<file path="config.mk">
export PLATFORM = asap7
export DESIGN_NAME = fetch_ctrl
export DESIGN_NICKNAME = d
export VERILOG_FILES = /design/src/rtl/fetch_pkg.sv /design/src/rtl/fetch_fifo.sv /design/src/rtl/fetch_ctrl.sv
export SDC_FILE = /design/constraint.sdc
export NUM_CORES = 1
export LEC_CHECK = 0
export BUFFER_PORTS_ARGS = -buffer_cell BUFx2_ASAP7_75t_R
export CORE_UTILIZATION = 52
export CORNER = BC
export CTS_CLUSTER_DIAMETER = 15
export DETAILED_ROUTE_END_ITERATION = 8
export PLACE_DENSITY = 0.79
export SETUP_SLACK_MARGIN = 30.0
export SYNTH_ARGS = -nofsm -noshare
export SYNTH_HDL_FRONTEND = slang
export SYNTH_HIERARCHICAL = 1
export SYNTH_MINIMUM_KEEP_SIZE = 0
export SYNTH_SLANG_ARGS = --single-unit
</file>
<file path="constraint.sdc">
# times in ps, capacitances in fF
create_clock -name clk -period 250 [get_ports clk]
set_input_delay 25 -clock clk [delete_from_list [all_inputs] [get_ports clk]]
set_output_delay 25 -clock clk [all_outputs]
set_load 2 [all_outputs]
</file>
<file path="src/rtl/fetch_pkg.sv">
// Shared types and constants for the instruction fetch controller and its buffer.
package fetch_pkg;

  typedef enum logic [1:0] {
    BOOT   = 2'd0,
    RUN    = 2'd1,
    HALTED = 2'd2,
    FAULT  = 2'd3
  } fetch_state_t;

  localparam int WORD_BYTES         = 4;
  localparam int DEFAULT_IMEM_WORDS = 64;

  typedef struct packed {
    logic [31:0] pc;
    logic [31:0] instr;
  } fetch_entry_t;

endpackage

</file>
<file path="src/rtl/fetch_fifo.sv">
// Small FIFO of fetched {pc, instr} entries with flush; head is read combinationally.
module fetch_fifo
  import fetch_pkg::*;
#(
  parameter int DEPTH = 2,
  parameter int CNT_W = $clog2(DEPTH + 1)
) (
  input  logic             clk,
  input  logic             reset,
  input  logic             push,
  input  logic             pop,
  input  logic             flush,
  input  fetch_entry_t     push_entry,
  output fetch_entry_t     head,
  output logic [CNT_W-1:0] count
);

  localparam int PTR_W = (DEPTH > 1) ? $clog2(DEPTH) : 1;

  fetch_entry_t     mem [DEPTH];
  logic [PTR_W-1:0] rd_ptr;
  logic [PTR_W-1:0] wr_ptr;
  logic             do_push;
  logic             do_pop;

  // Guard against over/underflow even if the controller misbehaves.
  assign do_push = push && (count != CNT_W'(DEPTH));
  assign do_pop  = pop && (count != '0);
  assign head    = mem[rd_ptr];

  function automatic logic [PTR_W-1:0] ptr_inc(input logic [PTR_W-1:0] p);
    return (p == PTR_W'(DEPTH - 1)) ? '0 : p + 1'b1;
  endfunction

  always_ff @(posedge clk) begin
    if (reset || flush) begin
      rd_ptr <= '0;
      wr_ptr <= '0;
      count  <= '0;
    end else begin
      if (do_push) wr_ptr <= ptr_inc(wr_ptr);
      if (do_pop)  rd_ptr <= ptr_inc(rd_ptr);
      count <= count + CNT_W'(do_push) - CNT_W'(do_pop);
    end
  end

  always_ff @(posedge clk) begin
    if (do_push && !reset && !flush) mem[wr_ptr] <= push_entry;
  end

endmodule

</file>
<file path="src/rtl/fetch_ctrl.sv">
// Instruction fetch controller: walks the PC through imem, buffers fetched words
// for decode, and handles redirect, halt and out-of-range faults.
module fetch_ctrl
  import fetch_pkg::*;
#(
  parameter int          IMEM_WORDS = DEFAULT_IMEM_WORDS,
  parameter logic [31:0] RESET_PC   = 32'h0000_0000,
  parameter int          FIFO_DEPTH = 2
) (
  input  logic        clk,
  input  logic        reset,
  output logic [31:0] imem_addr,
  input  logic [31:0] imem_instr,
  input  logic        redirect_valid,
  input  logic [31:0] redirect_pc,
  input  logic        halt,
  output logic        dec_valid,
  input  logic        dec_ready,
  output logic [31:0] dec_instr,
  output logic [31:0] dec_pc,
  output logic        out_of_range,
  output logic [15:0] fetch_count
);

  localparam int CNT_W = $clog2(FIFO_DEPTH + 1);

  fetch_state_t     state, state_next;
  logic [29:0]      pc_word, pc_word_next;
  logic             oor_next;
  logic             push, pop, flush, full;
  logic             pc_in_range, redir_in_range;
  logic [CNT_W-1:0] count;
  fetch_entry_t     push_entry, head;
  logic             unused_redirect_bits;

  // PC is kept word-indexed; the byte offset of a redirect target is dropped.
  assign unused_redirect_bits = ^redirect_pc[1:0];

  assign imem_addr      = {pc_word, 2'b00};
  assign pc_in_range    = {2'b00, pc_word} < 32'(IMEM_WORDS);
  assign redir_in_range = {2'b00, redirect_pc[31:2]} < 32'(IMEM_WORDS);
  assign full           = (count == CNT_W'(FIFO_DEPTH));
  assign dec_valid      = (count != '0);
  assign pop            = dec_valid && dec_ready && !flush;
  assign push_entry     = '{pc: imem_addr, instr: imem_instr};
  assign dec_pc         = head.pc;
  assign dec_instr      = head.instr;

  always_ff @(posedge clk) begin
    if (reset) begin
      state        <= BOOT;
      pc_word      <= RESET_PC[31:2];
      out_of_range <= 1'b0;
      fetch_count  <= '0;
    end else begin
      state        <= state_next;
      pc_word      <= pc_word_next;
      out_of_range <= oor_next;
      if (push) fetch_count <= fetch_count + 16'd1;
    end
  end

  always_comb begin
    state_next   = state;
    pc_word_next = pc_word;
    oor_next     = out_of_range;
    push         = 1'b0;
    flush        = 1'b0;
    if (state == BOOT) begin
      state_next = RUN;
    end else if (redirect_valid) begin
      flush        = 1'b1;
      pc_word_next = redirect_pc[31:2];
      if (state == FAULT && redir_in_range) begin
        state_next = RUN;
        oor_next   = 1'b0;
      end
    end else begin
      case (state)
        RUN: begin
          if (halt) begin
            state_next = HALTED;
          end else if (!pc_in_range) begin
            state_next = FAULT;
            oor_next   = 1'b1;
          end else if (!full) begin
            push         = 1'b1;
            pc_word_next = pc_word + 30'd1;
          end
        end
        HALTED:  if (!halt) state_next = RUN;
        default: ;
      endcase
    end
  end

  fetch_fifo #(
    .DEPTH (FIFO_DEPTH),
    .CNT_W (CNT_W)
  ) u_fifo (
    .clk        (clk),
    .reset      (reset),
    .push       (push),
    .pop        (pop),
    .flush      (flush),
    .push_entry (push_entry),
    .head       (head),
    .count      (count)
  );

endmodule

</file>
==> results.sh, run 1 <==
export IMPL_grtUsagem4=0.03529
export IMPL_clockBufferDepth=2
export IMPL_multiInputGateArea_um2=70.71
export IMPL_m4WireLength_um=382
export IMPL_ys_seq_area_frac=0.3990
export IMPL_hold_class="in2reg"
export IMPL_m2_usage=0.2602
export IMPL_nets=1495
export IMPL_place_gp_congestion=0.5483
export IMPL_period_minus_slack_ps=244.0
export IMPL_hpwlAfterDp_mm=2.043
export IMPL_grt_first_pass_wirelength_mm=4.981
export IMPL_htree_levels=4
export IMPL_yosys_register_bits=182
export IMPL_finalSetupViolations=0
export IMPL_drv_slew=0
export IMPL_io_pin_count=183
export IMPL_worstMarginPinSlew_ps=316.8
export IMPL_arrival_ps=299
export IMPL_synthTopCellsByCount="182 x DFFHQNx1, 141 x NAND2x1, 136 x OA21x2"
export IMPL_drc=0
export IMPL_grt_max_degree=66
export IMPL_rsz0062_at_grt="true"
export IMPL_setup_tns_ps=0
export IMPL_postSynth_topFlopCell="DFFHQNx1"
export IMPL_maxSlewHeadroom=0.009989
export IMPL_async_reset_ff_frac=0
export IMPL_yosys_top_cells_area="DFFHQNx1 40%, OA21x2 10%, NAND2x1 9.3%"
export IMPL_grt_pass1_vias=10050
export IMPL_viasPerCell=7.111
export IMPL_required_ps=305
export IMPL_clk_pin_slew_ps=16
export IMPL_fin_skew_ps=5.572
export IMPL_synth_top_cell_by_area="DFFHQNx1"
export IMPL_routed_wl_mm=3.435
export IMPL_post_route_cells_drive_above_1_share=0.5219
export IMPL_p_total_w=0.003612
export IMPL_start_kind="register"
export IMPL_initial_core_util=0.5332
export IMPL_antennaDiodeCount=0
export IMPL_vias=11060
export IMPL_clock_sinks=182
export IMPL_regArea_um2=53.14
export IMPL_synth_most_common_cell="DFFHQNx1"
export IMPL_avgSynthCellArea_um2=0.1283
export IMPL_cts_buffers=17
export IMPL_fin_area_um2=181.4
export IMPL_first_pass_iters=4
export IMPL_p_leak_nw=142.8
export IMPL_syn_to_final_growth_pct=36.38
export IMPL_reg2reg_slack_ps=6
export IMPL_core_um2=249.5
export IMPL_synth_distinct_cells=42
export IMPL_path_max_fanout=65
export IMPL_clock_latency_ps=65
export IMPL_yosysWarnings=33
export IMPL_grt_use_m3=0.2475
export IMPL_instances_no_fill=1555
export IMPL_n_fill_cell=1123
export IMPL_drtAntennaViolNets=0
export IMPL_wl_per_cell_um=2.209
export IMPL_dpl_cell_count=1320
export IMPL_syn_area_um2=133.0
export IMPL_setup_ws_ps=6.022
export IMPL_period_share=0.9759
export IMPL_power_density_nw_per_um2=19910
export IMPL_max_clock_freq_ghz=4.099
export IMPL_cts_root_buf="BUFx4"
export IMPL_hold_viol=0
export IMPL_num_rows=58
export IMPL_maxCapViolations=0
export IMPL_die_h_um=17.99
export IMPL_synth_top_cell_area_share=0.3990
export IMPL_outcome="complete, no violations"
export IMPL_gr_total_overflow=0
export IMPL_wl_m2_mm=1.204
export IMPL_busiest_layer="M2"
export IMPL_syn_inst=1037
export IMPL_portBuffers=178
export IMPL_post_place_ws_ps=9.762
export IMPL_die_x_um=17.99
export IMPL_first_iter_violations=211
export IMPL_m3_length_mm=1.722
export IMPL_crit_path_end_kind="register"
export IMPL_post_dp_cell_area_um2=147.8
export IMPL_ir_drop_mv=9.256
export IMPL_path_class="reg2reg"
export IMPL_cts_tree="built"
export IMPL_grt_usage=0.1181
export IMPL_dieArea_um2=323.7
critical path: stages (launching register included):
cell and delay, ps:
DFFHQNx2 59, BUFx6f 30, AOI21x1 28, AO21x2 18
worst paths after layout:
path / startpoint / endpoint / cells after the start
hold / removal: redirect_pc[21] / pc_word[19]$_SDFFE_PP0P_ / 4
hold reg to reg: fetch_count[9]$_SDFFE_PP0P_ / fetch_count[9]$_SDFFE_PP0P_ / 1
setup reg to reg: u_fifo/wr_ptr$_SDFFE_PP0P_ / u_fifo/mem[0][52]$_DFFE_PP_ / 3
setup / recovery: u_fifo/wr_ptr$_SDFFE_PP0P_ / u_fifo/mem[0][52]$_DFFE_PP_ / 3
cell families after synthesis:
logic type             Yosys count  synth area share
AO/OA/AOI/OAI                  358            0.2957
XOR/XNOR                         3          0.003617
buffers and inverters          209            0.1024
flip-flops                     182            0.3990
other                            1         0.0003288
AND/OR/NAND/NOR                284            0.1989
repair_timing:
item / CTS / global route
hold buffers: 135 / 0
pin swaps: 5 / 23
setup buffers: 22 / 14
gates cloned: 12 / 20
resized for setup: 76 / 131
hold endpoints to repair: 104 / 0
endpoints found under the setup margin: 188 / 204
through the flow:
| stage | hold slack, ps | util |
|---|---|---|
| 2_1_floorplan | 28.58 | - |
| 3_3_place_gp | 38.03 | 0.5925 |
| 3_5_place_dp | 38.55 | 0.5925 |
| 4_1_cts | 2.160 | 0.6875 |
| 5_1_grt | 0.8205 | 0.7272 |
| 6_report | 2.165 | 0.7272 |
layer usage:
metal / share of wire / vias up
M7: 0 / -
M6: 0 / 0
M5: 0.037 / 2
M4: 0.11 / 133
M3: 0.50 / 782
M2: 0.35 / 5854
M1: - / 4287
report_power, final:
part | internal [W] | switching [W] | total (W)
clock | 0.000514 | 0.000498 | 0.00101
combinational | 0.000630 | 0.000441 | 0.00107
sequential | 0.00138 | 0.000146 | 0.00153
total | 0.00253 | 0.00108 | 0.00361
flip-flops by register name, indices dropped and copies added, names as in the netlist, named ones only:
name and count:
u_fifo/mem 128, pc_word 30, fetch_count 16, state 2
u_fifo/count 2, out_of_range 1, u_fifo/rd_ptr 1, u_fifo/wr_ptr 1
final cells by class:
class,instances,share of cell area
multi-input combinational,649,0.3898
sequential,182,0.2930
timing repair buffer,433,0.2250
inverter,137,0.03335
clock buffer,20,0.02291
tap,116,0.01865
clock inverter,12,0.01591
tie,6,0.001447
placed cells by master, fill, tap and decap left out, drive strengths merged, types with 11 or more instances in the layout:
cell	synthesis	routed
AND2	24	28
AND3	24	24
AND4	12	12
AO21	91	91
AO32	12	12
AOI21	71	71
BUF	72	453
DFFHQN	182	182
INV	137	142
NAND2	141	141
NOR2	14	14
OA21	136	136
OA211	11	11
OR3	18	18
OR4	21	21
OR5	13	13
No activity file was read; power rests on OpenSTA's default activity.
==> run 2: changes to the inputs <==
==> constraint.sdc (replaced) <==
# times in ps, capacitances in fF
create_clock -name clk -period 200 [get_ports clk]
set_input_delay 20 -clock clk [delete_from_list [all_inputs] [get_ports clk]]
set_output_delay 20 -clock clk [all_outputs]
set_load 2 [all_outputs]
==> run 2 against run 1 <==
Net effect: the run now ends with setup timing unresolved; via count increased by 5.4%; combinational power increased by 43%; clock skew decreased by 0.71 ps; clock-buffer cell count increased by 3; sequential share of layout area decreased by 1.4 points; non-clock buffer count increased by 73; worst hold slack improved by 0.64 ps; final area increased by 5.0%.
==> results.sh, run 2 (synthesized netlist as in run 1, its figures left out) <==
export IMPL_worstReg2RegEnd="u_fifo/mem[1][8]$_DFFE_PP_"
export IMPL_grt_usage=0.1302
export IMPL_m3_length_mm=1.920
export IMPL_reg2reg_slack_ps=-33
export IMPL_gr_total_overflow=0
export IMPL_sequentialPowerShare=0.397
export IMPL_core_um2=249.5
export IMPL_vias=11650
export IMPL_htree_levels=4
export IMPL_post_place_ws_ps=-32.17
export IMPL_viasPerCell=7.153
export IMPL_pwr_share_clk=0.288
export IMPL_setup_ws_ps=-32.58
export IMPL_initial_core_util=0.5332
export IMPL_rsz0062_at_grt="true"
export IMPL_first_pass_iters=4
export IMPL_critical_path_top_delay_family="simple AND/OR/NAND/NOR gates"
export IMPL_drtAntennaViolNets=0
export IMPL_clockBufferDepth=2
export IMPL_period_share=1.163
export IMPL_start_kind="register"
export IMPL_hold_ws_ps=2.801
export IMPL_antennaDiodeCount=0
export IMPL_drv_slew=0
export IMPL_io_pin_count=183
export IMPL_highest_layer="M5"
export IMPL_crit_start="pc_word[26]$_SDFFE_PP0P_"
export IMPL_routed_wl_mm=3.727
export IMPL_cts_buffers=17
export IMPL_post_dp_cell_area_um2=154.0
export IMPL_portBuffers=178
export IMPL_post_route_cells_drive_above_1_share=0.5783
export IMPL_hold_class="in2reg"
export IMPL_finalSetupViolations=232
export IMPL_regMostFlops="u_fifo/mem"
export IMPL_path_class="reg2reg"
export IMPL_syn_to_final_growth_pct=43.18
export IMPL_arrival_ps=289
export IMPL_worstMarginPinSlew_ps=86.37
export IMPL_power_density_nw_per_um2=25500
export IMPL_top_regs="u_fifo/mem (128), pc_word (30), fetch_count (16)"
export IMPL_power_frac_comb=0.315
export IMPL_p_leak_nw=155.0
export IMPL_m4WireLength_um=435
export IMPL_fin_area_um2=190.4
export IMPL_cp_num_buf_inv=2
export IMPL_p_sw_w=0.001405
export IMPL_clock_sinks=182
export IMPL_period_minus_slack_ps=232.6
export IMPL_hold_viol=0
export IMPL_place_gp_congestion=0.5641
export IMPL_internal_power_w=0.003451
export IMPL_grt_max_degree=40
export IMPL_num_rows=58
export IMPL_maxSlewHeadroom=0.7301
export IMPL_path_cells="AND4x1, AND2x2, AND5x2, INVx3, AO211x2, BUFx6f, NAND2x1, OA21x2"
export IMPL_die_x_um=17.99
export IMPL_worstRegToRegCells=8
export IMPL_cts_tree="built"
export IMPL_dieArea_um2=323.7
export IMPL_wl_per_cell_um=2.288
export IMPL_endpoint="u_fifo/mem[1][8]$_DFFE_PP_"
export IMPL_grt_first_pass_wirelength_mm=5.465
export IMPL_die_h_um=17.99
export IMPL_outcome="complete, but fails checks"
export IMPL_multiInputGateArea_um2=71.50
export IMPL_clk_pin_slew_ps=15
export IMPL_p_total_w=0.004855
export IMPL_n_fill_cell=990
export IMPL_max_clock_freq_ghz=4.300
export IMPL_drc=0
export IMPL_rr_startpoint="pc_word[26]$_SDFFE_PP0P_"
export IMPL_cts_root_buf="BUFx4"
export IMPL_clock_latency_ps=65
export IMPL_first_iter_violations=238
export IMPL_maxCapViolations=0
export IMPL_path_max_fanout=7
export IMPL_fin_skew_ps=4.862
export IMPL_grt_pass1_vias=10640
export IMPL_layout_common_cells="263 x BUFx2, 176 x DFFHQNx1, 144 x BUFx3"
export IMPL_cpPeakStageDelay_ps=42
export IMPL_regArea_um2=53.17
export IMPL_crit_cells=8
export IMPL_required_ps=256
export IMPL_crit_path_end_kind="register"
export IMPL_final_common_cell="BUFx2"
export IMPL_wl_m2_mm=1.275
export IMPL_hpwlAfterDp_mm=2.189
export IMPL_p_sw_frac=0.2893
export IMPL_largest_reg_flops=128
export IMPL_nets=1569
export IMPL_violations="setup timing"
export IMPL_ir_drop_mv=13.13
export IMPL_cp_slowest_cell="DFFHQNx1"
run 2: worst min-delay path by stage:
stage	startpoint	to	slack [ps]	cells past startpoint
2_1_floorplan	imem_instr[0]	u_fifo/mem[0][0]$_DFFE_PP_	24	1
3_3_place_gp	imem_instr[30]	u_fifo/mem[0][30]$_DFFE_PP_	37	2
3_5_place_dp	imem_instr[29]	u_fifo/mem[0][29]$_DFFE_PP_	37	2
4_1_cts	redirect_pc[17]	pc_word[15]$_SDFFE_PP0P_	0.2	5
5_1_grt	redirect_pc[30]	pc_word[28]$_SDFFE_PP0P_	0.8	5
6_report	redirect_pc[22]	pc_word[20]$_SDFFE_PP0P_	3	4
run 2: area by class of cell:
| type | instances | area share |
|---|---|---|
| Clock buffer | 23 | 0.02787 |
| Clock inverter | 9 | 0.008804 |
| Inverter | 137 | 0.03606 |
| Multi-Input combinational cell | 650 | 0.3754 |
| Sequential cell | 182 | 0.2792 |
| Tap cell | 116 | 0.01776 |
| Tie cell | 6 | 0.001378 |
| Timing Repair Buffer | 506 | 0.2535 |
run 2: timing repair:
action / in CTS / in global routing
pin swaps: 79 / 37
cloned: 28 / 6
setup buffers: 30 / 16
gates resized for setup: 194 / 133
endpoints found under the setup margin: 272 / 277
hold buffers: 141 / 0
endpoints found under the hold margin: 104 / 0
run 2: per-stage QoR:
step           cells    util  TNS [ps]
3_5_place_dp    1376  0.6173     -3107
3_3_place_gp    1376  0.6173     -2907
6_report        1629  0.7634     -5163
2_1_floorplan   1042       -     -4785
5_1_grt         1629  0.7634     -6175
4_1_cts         1607  0.7354     -3681
run 2: worst min-delay path: stages:
cell     delay (ps)
BUFx2            11
AND2x2           13
OA211x2          20
AO32x1           14
run 2: power groups by stage:
| stage | logic, W | registers [W] | clock network [W] |
|---|---|---|---|
| global route | 0.00158 | 0.00194 | 0.00144 |
| floorplan | 0.000888 | 0.00195 | 0 |
| detailed placement | 0.00127 | 0.00195 | 0 |
| CTS | 0.00145 | 0.00191 | 0.00140 |
| global placement | 0.00126 | 0.00195 | 0 |
| finish | 0.00153 | 0.00193 | 0.00140 |
run 2: metal layers:
layer	vias up	GRT usage
M1	4440	-
M2	6151	0.2989
M3	932	0.2746
M4	129	0.03239
M5	0	0.02523
M6	0	0
M7	-	0
==> run 3: changes to the inputs <==
--- a/config.mk
+++ b/config.mk
@@ -11,6 +11,7 @@
 export CTS_CLUSTER_DIAMETER = 15
 export DETAILED_ROUTE_END_ITERATION = 8
 export PLACE_DENSITY = 0.79
+export REMOVE_ABC_BUFFERS = 1
 export SETUP_SLACK_MARGIN = 30.0
 export SYNTH_ARGS = -nofsm -noshare
 export SYNTH_HDL_FRONTEND = slang
==> run 3 against run 2 <==
Net effect: critical endpoint is now u_fifo/mem[1][45]$_DFFE_PP_; die area stayed put; the run still ends with setup timing unresolved; total power is 4.9% lower; cell count is 0.55% higher; sequential share of layout area is 0.20 points lower; worst hold slack better by 0.30 ps; largest cell class unchanged; highest routed layer unchanged; clock-buffer cell count is 3 lower; critical path depth is 1 higher; largest power group unchanged.
==> results.sh, run 3 (synthesized netlist as in run 1, its figures left out) <==
export IMPL_pwr_share_clk=0.261
export IMPL_hold_class="in2reg"
export IMPL_reg2reg_slack_ps=-32
export IMPL_crit_path_end_kind="register"
export IMPL_power_density_nw_per_um2=24110
export IMPL_worstMarginPinSlew_ps=101.1
export IMPL_wl_per_cell_um=2.264
export IMPL_setup_ws_ps=-32.08
export IMPL_routed_wl_mm=3.709
export IMPL_layout_common_cells="280 x BUFx2, 180 x DFFHQNx1, 144 x BUFx3"
export IMPL_grt_pass1_vias=10630
export IMPL_min_delay_start="redirect_pc[24]"
export IMPL_regMostFlops="u_fifo/mem"
export IMPL_post_route_cells_drive_above_1_share=0.5769
export IMPL_antennaDiodeCount=0
export IMPL_initial_core_util=0.5332
export IMPL_grt_first_pass_wirelength_mm=5.332
export IMPL_nets=1579
export IMPL_p_sw_w=0.001351
export IMPL_worstRegToRegCells=9
export IMPL_worstReg2RegEnd="u_fifo/mem[1][45]$_DFFE_PP_"
export IMPL_multiInputGateArea_um2=71.18
export IMPL_drc=0
export IMPL_htree_levels=4
export IMPL_period_minus_slack_ps=232.1
export IMPL_outcome="complete, but fails checks"
export IMPL_grt_usage=0.1277
export IMPL_p_leak_nw=158.6
export IMPL_post_place_ws_ps=-30.31
export IMPL_power_frac_comb=0.322
export IMPL_grt_max_degree=46
export IMPL_hold_end="pc_word[22]$_SDFFE_PP0P_"
export IMPL_gr_total_overflow=0
export IMPL_rsz0062_at_grt="true"
export IMPL_largest_reg_flops=128
export IMPL_hpwlAfterDp_mm=2.182
export IMPL_first_pass_iters=4
export IMPL_finalSetupViolations=233
export IMPL_syn_to_final_growth_pct=44.08
export IMPL_cts_buffers=17
export IMPL_fin_area_um2=191.6
export IMPL_io_pin_count=183
export IMPL_hold_ws_ps=3.105
export IMPL_clk_pin_slew_ps=13
export IMPL_viasPerCell=7.136
export IMPL_core_um2=249.5
export IMPL_die_h_um=17.99
export IMPL_m4WireLength_um=447
export IMPL_path_max_fanout=7
export IMPL_m3_length_mm=1.925
export IMPL_maxSlewHeadroom=0.6842
export IMPL_start_kind="register"
export IMPL_fin_skew_ps=4.967
export IMPL_drv_slew=0
export IMPL_sequentialPowerShare=0.417
export IMPL_min_path_cells=5
export IMPL_path_class="reg2reg"
export IMPL_cts_tree="built"
export IMPL_die_x_um=17.99
export IMPL_p_sw_frac=0.2924
export IMPL_clockBufferDepth=2
export IMPL_arrival_ps=287
export IMPL_setup_tns_ps=-5064
export IMPL_internal_power_w=0.003269
export IMPL_violations="setup timing"
export IMPL_drtAntennaViolNets=0
export IMPL_post_dp_cell_area_um2=153.4
export IMPL_ir_drop_mv=11.12
export IMPL_cts_root_buf="BUFx4"
export IMPL_dieArea_um2=323.7
export IMPL_num_rows=58
export IMPL_regArea_um2=53.11
export IMPL_required_ps=255
export IMPL_top_regs="u_fifo/mem (128), pc_word (30), fetch_count (16)"
export IMPL_max_clock_freq_ghz=4.309
export IMPL_period_share=1.160
export IMPL_rr_startpoint="pc_word[20]$_SDFFE_PP0P_"
export IMPL_maxCapViolations=0
export IMPL_vias=11690
export IMPL_clock_sinks=182
export IMPL_n_fill_cell=1004
export IMPL_hold_viol=0
export IMPL_final_common_cell="BUFx2"
export IMPL_place_gp_congestion=0.6014
export IMPL_first_iter_violations=226
export IMPL_clock_latency_ps=64
export IMPL_wl_m2_mm=1.242
export IMPL_portBuffers=178
==> run 3: cell count changes in the layout (fill, tap and decap cells not counted), moves of 8 or more <==
cell	previous run	this run
BUFx2	263	280
NAND2x2	62	70
NAND2x1	80	71
BUFx12f	17	27
BUFx6f	77	57
==> run 3: layout make-up <==
cell class / count / area share
multi-input combinational: 646 / 0.3714
sequential: 182 / 0.2772
timing repair buffer: 520 / 0.2655
inverter: 137 / 0.03500
clock buffer: 20 / 0.02229
tap: 116 / 0.01765
clock inverter: 11 / 0.009586
tie: 6 / 0.001369
==> run 3: metrics by stage <==
step	power, W	utilization	cells
detailed placement	0.003224	0.6150	1378
CTS	0.004512	0.7345	1604
global route	0.004723	0.7682	1638
floorplan	0.002806	-	970
finish	0.004620	0.7682	1638
global placement	0.003209	0.6150	1378
==> run 3: power by group through the flow <==
| stage | clock network, W | registers [W] | logic, W |
|---|---|---|---|
| 2_1_floorplan | 0 | 0.00195 | 0.000853 |
| 3_3_place_gp | 0 | 0.00195 | 0.00126 |
| 3_5_place_dp | 0 | 0.00195 | 0.00127 |
| 4_1_cts | 0.00120 | 0.00190 | 0.00140 |
| 5_1_grt | 0.00125 | 0.00193 | 0.00154 |
| 6_report | 0.00120 | 0.00193 | 0.00149 |
==> run 3: routing by layer <==
metal,track usage,up-vias,share of wire
M1,-,4450,-
M2,0.2860,6161,0.33
M3,0.2728,948,0.52
M4,0.03445,130,0.12
M5,0.02536,0,0.025
M6,0,0,0
M7,0,-,0
==> run 3: critical path, cell delays in order, from the launching register on <==
cell and delay [ps]:
DFFHQNx1 41, AND4x1 26, AND2x2 20, AND5x2 30, INVx2 7, AO211x2 21, BUFx6f 20, BUFx24 23
NAND2x1 10, OA21x2 17
==> run 3: what timing repair did <==
item                                    CTS  global route
setup buffers                            27            26
hold endpoints to repair                 97             0
pin swaps                                43            45
cloned                                   27             8
resized for setup                       156           160
endpoints found under the setup margin  259           277
hold buffers                            141             0
==> run 3: worst max-delay path by stage <==
stage                                          start                     endpoint
final                       pc_word[20]$_SDFFE_PP0P_  u_fifo/mem[1][45]$_DFFE_PP_
after global placement      pc_word[12]$_SDFFE_PP0P_  u_fifo/mem[1][42]$_DFFE_PP_
after CTS                   pc_word[26]$_SDFFE_PP0P_  u_fifo/mem[1][45]$_DFFE_PP_
after global routing        pc_word[10]$_SDFFE_PP0P_  u_fifo/mem[0][51]$_DFFE_PP_
after detailed placement    pc_word[12]$_SDFFE_PP0P_  u_fifo/mem[1][42]$_DFFE_PP_
after floorplan           u_fifo/wr_ptr$_SDFFE_PP0P_   u_fifo/mem[1][0]$_DFFE_PP_
